===== config.mk =====
export PLATFORM = asap7
export DESIGN_NAME = ps2_scan_sequencer
export DESIGN_NICKNAME = d
export VERILOG_FILES = /design/src/rtl/ps2_scan_sequencer_pkg.sv /design/src/rtl/ps2_scan_sequencer_evt_fifo.sv /design/src/rtl/ps2_scan_sequencer.sv
export SDC_FILE = /design/constraint.sdc
export NUM_CORES = 1
export LEC_CHECK = 0
export ABC_AREA = 1
export ABC_CLOCK_PERIOD_IN_PS = 330
export BUFFER_PORTS_ARGS = -buffer_cell BUFx2_ASAP7_75t_R
export CELL_PAD_IN_SITES_DETAIL_PLACEMENT = 1
export CELL_PAD_IN_SITES_GLOBAL_PLACEMENT = 2
export CORE_AREA = 1 1 16.1 16.3
export CORNER = BC
export DETAILED_ROUTE_END_ITERATION = 10
export DIE_AREA = 0 0 17.1 17.3
export PLACE_DENSITY_LB_ADDON = 0.05
export SLEW_MARGIN = 20
export SYNTH_ARGS = -nofsm -noshare
export SYNTH_HDL_FRONTEND = slang
export SYNTH_HIERARCHICAL = 1
export SYNTH_MINIMUM_KEEP_SIZE = 0
export SYNTH_SLANG_ARGS = --single-unit

===== constraint.sdc =====
# times in ps, capacitances in fF
create_clock -name clk -period 330 [get_ports clk]
set_clock_uncertainty 5 [all_clocks]
set_input_delay 66 -clock clk [delete_from_list [all_inputs] [get_ports clk]]
set_output_delay 66 -clock clk [all_outputs]
set_load 3 [all_outputs]

===== src/rtl/ps2_scan_sequencer_pkg.sv =====
// Shared scan-code constants, pause skip length, event layout and FSM state
// encoding for the PS/2 scan sequencer.
package ps2_scan_sequencer_pkg;

   localparam logic [7:0] SC_00 = 8'h00;
   localparam logic [7:0] SC_AA = 8'hAA;
   localparam logic [7:0] SC_E0 = 8'hE0;
   localparam logic [7:0] SC_E1 = 8'hE1;
   localparam logic [7:0] SC_EE = 8'hEE;
   localparam logic [7:0] SC_F0 = 8'hF0;
   localparam logic [7:0] SC_FA = 8'hFA;
   localparam logic [7:0] SC_FE = 8'hFE;
   localparam logic [7:0] SC_FF = 8'hFF;

   // Bytes following E1 in the Pause sequence that are swallowed
   localparam logic [2:0] PAUSE_SKIP = 3'd7;

   localparam int EVT_W = 10;

   typedef struct packed {
      logic [7:0] code;
      logic       brk;
      logic       ext;
   } evt_t;

   typedef enum logic [2:0] {
      ST_IDLE    = 3'd0,
      ST_EXT     = 3'd1,
      ST_BRK     = 3'd2,
      ST_EXT_BRK = 3'd3,
      ST_PAUSE   = 3'd4
   } state_e;

   // Keyboard status/ack bytes that never become key events
   function automatic logic isDroppedByte(input logic [7:0] b);
      return (b == SC_00) || (b == SC_AA) || (b == SC_EE) ||
             (b == SC_FA) || (b == SC_FE) || (b == SC_FF);
   endfunction

endpackage


===== src/rtl/ps2_scan_sequencer_evt_fifo.sv =====
// Key-event FIFO: circular buffer with one extra pointer bit to tell full
// from empty; head fields read as zero while empty.
module ps2_evt_fifo
   import ps2_scan_sequencer_pkg::*;
#(
   parameter int FIFO_DEPTH = 4
) (
   input  logic             clk,
   input  logic             reset,
   input  logic             push_i,
   input  logic             pop_i,
   input  logic [EVT_W-1:0] data_i,
   output logic [EVT_W-1:0] data_o,
   output logic             valid_o,
   output logic             full_o
);

   localparam int AW = $clog2(FIFO_DEPTH);

   logic [EVT_W-1:0] mem_q [FIFO_DEPTH];
   logic [AW:0]      wrPtr_q, wrPtr_d;
   logic [AW:0]      rdPtr_q, rdPtr_d;
   logic             empty;
   logic             doPush;
   logic             doPop;

   assign empty  = (wrPtr_q == rdPtr_q);
   assign full_o = (wrPtr_q[AW] != rdPtr_q[AW]) &&
                   (wrPtr_q[AW-1:0] == rdPtr_q[AW-1:0]);

   // A pop frees the head slot, so a push into a full FIFO still lands
   assign doPop  = pop_i && !empty;
   assign doPush = push_i && (!full_o || doPop);

   always_comb begin
      wrPtr_d = wrPtr_q;
      rdPtr_d = rdPtr_q;
      if (doPush) wrPtr_d = wrPtr_q + 1'b1;
      if (doPop)  rdPtr_d = rdPtr_q + 1'b1;
   end

   always_ff @(posedge clk) begin
      if (reset) begin
         wrPtr_q <= '0;
         rdPtr_q <= '0;
      end else begin
         wrPtr_q <= wrPtr_d;
         rdPtr_q <= rdPtr_d;
      end
   end

   always_ff @(posedge clk) begin
      if (doPush) mem_q[wrPtr_q[AW-1:0]] <= data_i;
   end

   assign valid_o = !empty;
   assign data_o  = empty ? '0 : mem_q[rdPtr_q[AW-1:0]];

endmodule


===== src/rtl/ps2_scan_sequencer.sv =====
// Turns a stream of PS/2 set-2 scan bytes into key events {code, break, ext}
// and buffers them in a small FIFO for the consumer.
module ps2_scan_sequencer
   import ps2_scan_sequencer_pkg::*;
#(
   parameter int FIFO_DEPTH     = 4,
   parameter int TIMEOUT_CYCLES = 50000
) (
   input  logic       clk,
   input  logic       reset,
   input  logic [7:0] rx_byte,
   input  logic       rx_valid,
   input  logic       rx_err,
   output logic [7:0] evt_code,
   output logic       evt_break,
   output logic       evt_ext,
   output logic       evt_valid,
   input  logic       evt_pop,
   output logic       overflow,
   output logic       busy
);

   localparam int TW = (TIMEOUT_CYCLES > 1) ? $clog2(TIMEOUT_CYCLES) : 1;

   state_e        state_q, state_d;
   logic [2:0]    skip_q, skip_d;
   logic [TW-1:0] tcnt_q, tcnt_d;
   logic          overflow_q, overflow_d;
   logic          timeoutHit;
   logic          push;
   evt_t          pushEvt;
   evt_t          headEvt;
   logic          fifoFull;

   assign timeoutHit = (state_q != ST_IDLE) && (tcnt_q == TW'(TIMEOUT_CYCLES - 1));

   // rx_err beats rx_valid; a timeout only matters on a cycle with no byte
   always_comb begin
      state_d = state_q;
      skip_d  = skip_q;
      push    = 1'b0;
      pushEvt = '0;
      if (rx_err) begin
         state_d = ST_IDLE;
         skip_d  = '0;
      end else if (rx_valid) begin
         case (state_q)
            ST_IDLE: begin
               if (rx_byte == SC_E0) begin
                  state_d = ST_EXT;
               end else if (rx_byte == SC_F0) begin
                  state_d = ST_BRK;
               end else if (rx_byte == SC_E1) begin
                  state_d = ST_PAUSE;
                  skip_d  = PAUSE_SKIP;
               end else if (!isDroppedByte(rx_byte)) begin
                  push    = 1'b1;
                  pushEvt = '{code: rx_byte, brk: 1'b0, ext: 1'b0};
               end
            end
            ST_EXT: begin
               if (rx_byte == SC_F0) begin
                  state_d = ST_EXT_BRK;
               end else begin
                  push    = 1'b1;
                  pushEvt = '{code: rx_byte, brk: 1'b0, ext: 1'b1};
                  state_d = ST_IDLE;
               end
            end
            ST_BRK: begin
               push    = 1'b1;
               pushEvt = '{code: rx_byte, brk: 1'b1, ext: 1'b0};
               state_d = ST_IDLE;
            end
            ST_EXT_BRK: begin
               push    = 1'b1;
               pushEvt = '{code: rx_byte, brk: 1'b1, ext: 1'b1};
               state_d = ST_IDLE;
            end
            ST_PAUSE: begin
               if (skip_q <= 3'd1) begin
                  push    = 1'b1;
                  pushEvt = '{code: SC_E1, brk: 1'b0, ext: 1'b1};
                  skip_d  = '0;
                  state_d = ST_IDLE;
               end else begin
                  skip_d = skip_q - 3'd1;
               end
            end
            default: state_d = ST_IDLE;
         endcase
      end else if (timeoutHit) begin
         state_d = ST_IDLE;
         skip_d  = '0;
      end
   end

   always_comb begin
      tcnt_d = tcnt_q + 1'b1;
      if (rx_valid || rx_err || timeoutHit || state_q == ST_IDLE) tcnt_d = '0;
   end

   // A full FIFO with a pop in the same cycle still accepts the push
   always_comb begin
      overflow_d = overflow_q;
      if (push && fifoFull && !evt_pop) overflow_d = 1'b1;
   end

   always_ff @(posedge clk) begin
      if (reset) begin
         state_q    <= ST_IDLE;
         skip_q     <= '0;
         tcnt_q     <= '0;
         overflow_q <= 1'b0;
      end else begin
         state_q    <= state_d;
         skip_q     <= skip_d;
         tcnt_q     <= tcnt_d;
         overflow_q <= overflow_d;
      end
   end

   ps2_evt_fifo #(
      .FIFO_DEPTH(FIFO_DEPTH)
   ) u_fifo (
      .clk     (clk),
      .reset   (reset),
      .push_i  (push),
      .pop_i   (evt_pop),
      .data_i  (pushEvt),
      .data_o  (headEvt),
      .valid_o (evt_valid),
      .full_o  (fifoFull)
   );

   assign evt_code  = headEvt.code;
   assign evt_break = headEvt.brk;
   assign evt_ext   = headEvt.ext;
   assign overflow  = overflow_q;
   assign busy      = (state_q != ST_IDLE);

endmodule


==> results of run 1 <==
## cells in the final DEF, fill, tap and decap left out, types with 27 or more instances in the layout
master	count
NAND2x1	36
INVx1	81
OAI21x1	48
DFFHQNx1	71
AOI21x1	42
NOR2x1	48
NAND3x1	38
NAND2x2	32
OA21x2	31
BUFx2	27
## repair_timing
item,in CTS,in global routing
gates resized for setup,0,1
endpoints found under the setup margin,0,10
hold buffers,0,0
## layout make-up
cell class                      instances  area (sq um)
Sequential cell                        71          20.7
Fill cell                            1281           156
Inverter                               81          3.54
Tap cell                              112          3.27
Timing Repair Buffer                   35          2.87
Clock inverter                          1        0.0729
Multi-Input combinational cell        342          39.7
Clock buffer                           14          1.97
## through the flow
| stage | setup WS (ps) | hold slack [ps] |
|---|---|---|
| after global routing | 11.7 | 21.7 |
| after floorplan | 24.8 | 29.4 |
| after detailed placement | 22.6 | 30.6 |
| final | 23.5 | 25.3 |
| after global placement | 25.8 | 30.4 |
| after CTS | 3.08 | 23.1 |
## kinds of logic (layout without fill, tap and decap cells)
kind of cell / Yosys count / count (layout) / synth area share (%)
adders and majority gates: 1 / 1 / 0.197
buffers and inverters: 104 / 131 / 9.56
and+or+nand+nor: 195 / 195 / 34.6
DFF: 71 / 71 / 31.1
xor gates and xnor gates: 6 / 6 / 1.47
AOI/OAI and AO/OA: 140 / 140 / 23.1
## power breakdown
| part | internal [W] | switching (W) | total [W] |
|---|---|---|---|
| clock | 0.000155 | 0.000124 | 0.000279 |
| combinational | 0.0000853 | 0.000127 | 0.000213 |
| sequential | 0.000374 | 0.0000230 | 0.000397 |
## registers in the layout (all words and copies together), names as in the netlist, named ones only
name            flops
overflow            1
u_fifo/wrPtr_q      3
skip_q              3
tcnt_q             16
u_fifo/mem_q       40
state_q             3
u_fifo/rdPtr_q      3
## cells in the mapped netlist
cell and instances:
INVx1 81, DFFHQNx1 71, NOR2x1 48, OAI21x1 48, AOI21x1 42, NAND3x1 38
NAND2x1 37, NAND2x2 31, OA21x2 31, AO21x1 18, AND3x1 12, BUFx2 11
AND2x2 7, AND3x4 7, BUFx12f 4, BUFx6f 4, XOR2x2 4, BUFx4 3
AND2x4 2, AND3x2 2, AND4x1 2, OR4x1 2, AND4x2 1, AND5x1 1
AOI211x1 1, BUFx3 1, MAJx2 1, NOR2x2 1, NOR3x1 1, NOR3x2 1
OR2x2 1, OR5x1 1, XNOR2x2 1, XOR2x1 1
## routing by layer
metal	part of all wire, %	vias up	GRT usage, %
M5	2.5	0	1.61
M6	0	0	0
M7	0	-	0
M1	-	1711	-
M2	44	2287	12.9
M3	51	54	13.0
M4	2.4	35	1.46
## worst max-delay path by stage
stage                      startpoint            endpoint  slack [ps]
floorplan                  rx_byte[4]  u_fifo/mem_q[1][0]          25
global placement           rx_byte[5]  u_fifo/mem_q[3][0]          26
detailed placement         rx_byte[5]  u_fifo/mem_q[3][0]          23
CTS                 u_fifo/rdPtr_q[0]         evt_code[3]           3
global route        u_fifo/rdPtr_q[0]         evt_code[2]          12
finish              u_fifo/rdPtr_q[0]         evt_code[2]          23
==> results.ini, run 1 <==
[placed_design]
hpwl_mm = 1.05
place_area_sq_um = 70.0
placed_cells = 641
gp_congestion = 0.516
place.port_buffers = 25

[yosys]
synth_top_cell_by_area = DFFHQNx1
syn_avg_cell_area_sq_um = 0.129
ys_top_cells_by_area = DFFHQNx1 31%, NAND3x1 9.1%, OAI21x1 8.4%
synth_warnings = 33
yosysSeqAreaShare_pct = 31.1
ys_seq_elements = 71
postSynthCellCount = 517
synth.distinct_cells = 34
syn_nets = 530
synth_top_area_share_pct = 31.1
syn_area_sq_um = 66.7

[global_route]
grt_max_degree = 23
grt_pass1_wl_mm = 2.22
grt.total_usage_pct = 6.00
grt-ovfl-total = 0
grt_pass1_vias = 4270

[cells_and_area]
drive_above_1_share_pct = 25.9
finalCoreUtilization_pct = 31.6
num_antenna_cells = 0
final_cells = 656
area_growth_syn_to_layout_pct = 8.11
nets = 553
final_area_sq_um = 72.1

[setup_path]
critPathMaxStageDelay_ps = 62
cpLargestDelayFamily = flip-flops
worstReg2RegStart = state_q[2]
r2r-end = u_fifo/mem_q[3][4]
path_cells = XOR2x1, NOR2x1, NAND2x2, OA21x2, BUFx2
critPathLaunchType = flop
r2r_slack_ps = 58
worstSetupPathType = reg -> out
worstPathArrival_ps = 236
path_depth = 5
r2r_cells = 11
cp_slowest_cell = DFFHQNx1
path_max_fanout = 13
path_buf_inv = 1
worst-endpoint-required_ps = 259
end_kind = output port

[routing]
drt-m2-wl_um = 606
drtPass1Iterations = 2
m3_length_um = 712
wl_mm = 1.39
vias = 4087
drt-initial-drc-count = 36
ant_nets = 0
dr_wl_m4_um = 33
via_per_inst = 6.23
wl_per_cell_um = 2.11
drc = 0

[clocking]
path_clk_slew_ps = 19
clock_tree.root_cell = BUFx4
numCtsBuffers = 9
cts.sinks = 71
clkLatencyLatePin_ps = 48
cts_tree = built
post-cts-setup-buffers = 0
cts_buffer_depth = 2
htree_levels = 3

[min_path]
min_from = reset
hold_depth = 2
hold_path_class = in -> reg
min_to = u_fifo/rdPtr_q[2]

[die]
row_count = 56
fp.dieW_um = 17.1
initial_utilization_pct = 29.3
die_h_um = 17.3
dieArea_sq_um = 296
io_pins = 26
fp.coreArea_sq_um = 228

[pwr]
p_per_area_mw_per_mm2 = 12300
p_leak_nw = 43.3
power.total_w = 0.000889
ir_drop_uv = 2060

[status]
status = finished, final reports clean

[timing]
tightest_slew_ps = 120
fin_crit_ps = 307
finalSetupViolCount = 0
fin_crit_sh_pct = 92.9
slew_headroom_pct = 62.4
rsz0062_at_grt = no
timing.fmax_mhz = 3260
setup_tns_ps = 0
finalHoldViolations = 0
slew_violations = 0

[run]
drv_cap = 0

No activity file was read; power rests on OpenSTA's default activity.
==> run 2: changes to the inputs <==
--- a/config.mk
+++ b/config.mk
@@ -7,13 +7,14 @@
 export LEC_CHECK = 0
 export ABC_AREA = 1
 export ABC_CLOCK_PERIOD_IN_PS = 330
-export BUFFER_PORTS_ARGS = -buffer_cell BUFx2_ASAP7_75t_R
 export CELL_PAD_IN_SITES_DETAIL_PLACEMENT = 1
 export CELL_PAD_IN_SITES_GLOBAL_PLACEMENT = 2
 export CORE_AREA = 1 1 16.1 16.3
 export CORNER = BC
 export DETAILED_ROUTE_END_ITERATION = 10
 export DIE_AREA = 0 0 17.1 17.3
+export DONT_BUFFER_PORTS = 1
+export MAX_ROUTING_LAYER = M5
 export PLACE_DENSITY_LB_ADDON = 0.05
 export SLEW_MARGIN = 20
 export SYNTH_ARGS = -nofsm -noshare
==> run 2 against run 1 <==
- power shrank 7.4%
- register-to-register slack lost 5 ps
- worst setup slack lost 4.0 ps
- hold slack lost 19 ps
- maximum frequency shrank 1.3%
- first-iteration DRC count grew 33%
- die area is the same
- critical path type unchanged
==> results.ini, run 2 (synthesis results as in run 1) <==
[setup_path]
end_kind = output port
worstSetupPathType = reg -> out
worst-endpoint-required_ps = 259
worstPathArrival_ps = 240
path_max_fanout = 13
critPathLaunchType = flop

[cells_and_area]
num_antenna_cells = 0
layout_commonest_cell = INVx1
final_cells = 631
layout_common_cells = 81 x INVx1, 71 x DFFHQNx1, 48 x NOR2x1, 48 x OAI21x1, 42 x AOI21x1
fillers = 1230
seq_area_sq_um = 20.7
nets = 528
area_growth_syn_to_layout_pct = 4.61
multiInputGateArea_sq_um = 39.6
drive_above_1_share_pct = 22.2
final_area_sq_um = 69.8
largest_register_ffs = 40

[routing]
dr_wl_m4_um = 44
ant_nets = 0
via_per_inst = 6.26
wl_per_cell_um = 2.20
drc = 0
wl_mm = 1.39
m3_length_um = 731
drtPass1Iterations = 2
vias = 3947
drt-m2-wl_um = 585
drt-initial-drc-count = 48

[die]
fp.coreArea_sq_um = 228
initial_utilization_pct = 29.3
fp.dieW_um = 17.1
io_pins = 26
row_count = 56
dieArea_sq_um = 296
die_h_um = 17.3

[clocking]
post_cts_resized = 0
cts_tree = built
clock_tree.root_cell = BUFx4
cts_buffer_depth = 2
path_clk_slew_ps = 18
clkLatencyLatePin_ps = 48
post-cts-setup-buffers = 0
hold_buffers = 0
htree_levels = 3
numCtsBuffers = 9
cts.sinks = 71

[pwr]
p_per_area_mw_per_mm2 = 11800
ir_drop_uv = 2170
p_leak_nw = 41.4

[timing]
finalSetupViolCount = 0
setup_tns_ps = 0
fin_crit_ps = 311
rsz0062_at_grt = no
timing.fmax_mhz = 3220
tightest_slew_ps = 122
whs_ps = 6.21
slew_headroom_pct = 61.7
finalHoldViolations = 0
slew_violations = 0
fin_crit_sh_pct = 94.1

[status]
status = finished, final reports clean

[global_route]
grt_max_degree = 33
grt.total_usage_pct = 7.73
grt-ovfl-total = 0
grt_pass1_wl_mm = 2.19
grt_pass1_vias = 4136

[min_path]
hold_path_class = in -> reg

[placed_design]
hpwl_mm = 1.03
place.port_buffers = 0
placed_cells = 616
gp_congestion = 0.552
place_area_sq_um = 68.2

[run]
drv_cap = 0

==> run 2: cell types whose count changed in the layout (fill, tap and decap cells not counted) <==
cell,before,now
NAND2x2,32,31
BUFx2,27,2
NAND2x1,36,37
BUFx24,1,0
BUFx12,2,1
BUFx4f,0,1
INVx5,0,1
==> run 2: path summary, 6_finish.rpt <==
| check | from | endpoint | slack, ps | depth (start not counted) |
|---|---|---|---|---|
| min reg2reg | u_fifo/mem_q[3][1] | u_fifo/mem_q[3][1] | 31 | 1 |
| min | reset | overflow | 6 | 1 |
| max | u_fifo/rdPtr_q[0] | evt_code[2] | 19 | 4 |
| max reg2reg | state_q[0] | u_fifo/mem_q[0][4] | 53 | 11 |
==> run 2: routing by layer <==
layer	global-route usage (%)	share of wire, %	up-vias
M1	-	-	1661
M2	12.6	42	2199
M3	13.1	53	60
M4	1.51	3.2	27
M5	1.39	1.8	0
M6	-	0	0
M7	-	0	-
==> run 2: layout make-up <==
class                   count  share of cell area (%)
multi-input cells         342                    56.8
flip-flops and latches     71                    29.7
inverters                  81                    5.08
well taps                 112                    4.68
clock buffers              13                    2.03
repair buffers             10                    1.51
clock inverters             2                   0.251
==> run 2: worst max-delay path, stage by stage, from the launching register on <==
cell and delay, ps:
DFFHQNx1 62, XOR2x1 31, NOR2x1 19, NAND2x1 45, OA21x2 30
==> run 2: where the power goes <==
part	internal, W	switching [W]	total (W)
combinational	0.0000768	0.000120	0.000197
sequential	0.000374	0.0000232	0.000397
clock	0.000104	0.000124	0.000228
==> run 2: per-stage QoR <==
step                      setup slack (ps)  utilization (%)  power [W]
after floorplan                       24.8                -   0.000595
after global placement                27.2             29.9   0.000610
after detailed placement              22.7             29.9   0.000611
after CTS                             14.7             30.6   0.000834
after global routing                  7.10             30.6   0.000852
final                                 19.4             30.6   0.000823
==> run 3: changes to the inputs <==
==> constraint.sdc (replaced) <==
# times in ps, capacitances in fF
create_clock -name clk -period 330 [get_ports clk]
set_clock_uncertainty 5 [all_clocks]
set_input_delay 66 -clock clk [delete_from_list [all_inputs] [get_ports clk]]
set_output_delay 66 -clock clk [all_outputs]
set_load 10 [all_outputs]
==> run 3 against run 2 <==
- count of clock-buffer cells in the layout is 2 lower
- largest cell class unchanged
- first-iteration DRC count shrank 67%
- critical path type unchanged
- combinational power is 11% higher
==> results.ini, run 3 (synthesis results as in run 1) <==
[status]
status = finished, final reports clean

[setup_path]
worst-endpoint-required_ps = 259
cp_slowest_cell = DFFHQNx1
path_cells = XOR2x1, NOR2x1, NAND2x2, OA21x2
startpoint = u_fifo/rdPtr_q[0]
worstSetupPathType = reg -> out
critPathMaxStageDelay_ps = 62
critPathLaunchType = flop
worstReg2RegStart = state_q[0]
end_kind = output port
worstPathArrival_ps = 232
path_max_fanout = 13

[clocking]
cts_tree = built
cts_buffer_depth = 2
path_clk_slew_ps = 19
numCtsBuffers = 9
clock_tree.root_cell = BUFx4
htree_levels = 3
cts.sinks = 71
clkLatencyLatePin_ps = 48
post-cts-setup-buffers = 0

[timing]
rsz0062_at_grt = no
fin_crit_sh_pct = 91.8
slew_violations = 0
fin_crit_ps = 303
slew_headroom_pct = 60.8
finalSetupViolCount = 0
tightest_slew_ps = 125
timing.final.ws_setup_ps = 27.2
finalHoldViolations = 0
timing.fmax_mhz = 3300
setup_tns_ps = 0

[global_route]
grt-ovfl-total = 0
grt_pass1_vias = 4070
busiest_layer = M3
grtUsagem4_pct = 1.59
use_m2_pct = 12.2
grtUsagem3_pct = 12.7
grt_pass1_wl_mm = 2.15
grt_max_degree = 33
grt.total_usage_pct = 7.55

[die]
dieArea_sq_um = 296
fp.dieW_um = 17.1
initial_utilization_pct = 29.3
io_pins = 26
fp.coreArea_sq_um = 228
die_h_um = 17.3
row_count = 56

[routing]
wl_per_cell_um = 2.13
ant_nets = 0
drtPass1Iterations = 4
vias = 3886
drt-initial-drc-count = 16
via_per_inst = 6.16
drc = 0
wl_mm = 1.34

[cells_and_area]
final_cells = 631
layout_commonest_cell = INVx1
area_growth_syn_to_layout_pct = 4.35
nets = 527
drive_above_1_share_pct = 22.4
largest_register_ffs = 40
layout_common_cells = 81 x INVx1, 71 x DFFHQNx1, 48 x NOR2x1, 48 x OAI21x1, 42 x AOI21x1
num_antenna_cells = 0

[pwr]
power_frac_seq_pct = 47.9
p_leak_nw = 41.2
p_sw_w = 0.000294
p_comb_share_pct = 26.4
clkPwrFrac_pct = 25.7
swShare_pct = 35.4
p_per_area_mw_per_mm2 = 11900
power.total_w = 0.000829
ir_drop_uv = 2220
p_int_w = 0.000536

[placed_design]
place.port_buffers = 0
gp_congestion = 0.558
placed_cells = 615
post-place-ws_ps = 23.9
hpwl_um = 994

[run]
drv_cap = 0

[min_path]
hold_path_class = in -> reg
min_from = reset

## run 3: metrics by stage
step	hold slack, ps	area [sq um]	util (%)
detailed placement	30.6	68.0	29.9
global route	0.480	69.6	30.5
finish	4.09	69.6	30.5
floorplan	29.4	66.7	-
CTS	1.91	69.5	30.5
global placement	30.4	68.0	29.9
## run 3: path summary, 6_finish.rpt
kind | endpoint | slack [ps] | cells past startpoint
worst min register to register | u_fifo/mem_q[3][1] | 30 | 1
worst min-delay path | u_fifo/rdPtr_q[2] | 4 | 1
worst max register to register | u_fifo/mem_q[0][9] | 55 | 11
worst max-delay path | evt_code[0] | 27 | 4
## run 3: what timing repair did
item,4_1_cts,5_1_grt
hold buffers,0,0
setup endpoints to repair,0,10
resized for setup,0,1
## run 3: layer usage
metal	wire (um)	vias up
M4	43	32
M1	-	1660
M7	0	-
M6	0	0
M2	568	2126
M5	30	0
M3	701	68
## run 3: final cells by class
cell class | instances | area [sq um]
clock buffers | 11 | 1.11
clock inverters | 5 | 0.394
fillers | 1232 | 158
inverters | 81 | 3.54
multi-input cells | 342 | 39.7
flip-flops and latches | 71 | 20.7
well taps | 112 | 3.27
repair buffers | 9 | 0.904
## run 3: power groups by stage
stage                     Combinational [W]  Clock, W  Sequential [W]
final                              0.000219  0.000213        0.000397
after floorplan                    0.000214         0        0.000404
after global routing               0.000230  0.000231        0.000399
after global placement             0.000221         0        0.000410
after detailed placement           0.000222         0        0.000410
after CTS                          0.000222  0.000222        0.000397
## run 3: worst max-delay path: cells and delay by family, from the launching register on
family	cells	cell delay [ps]
AO/OA/AOI/OAI	1	35
AND/OR/NAND/NOR	2	51
flip-flops	1	62
XOR/XNOR	1	31
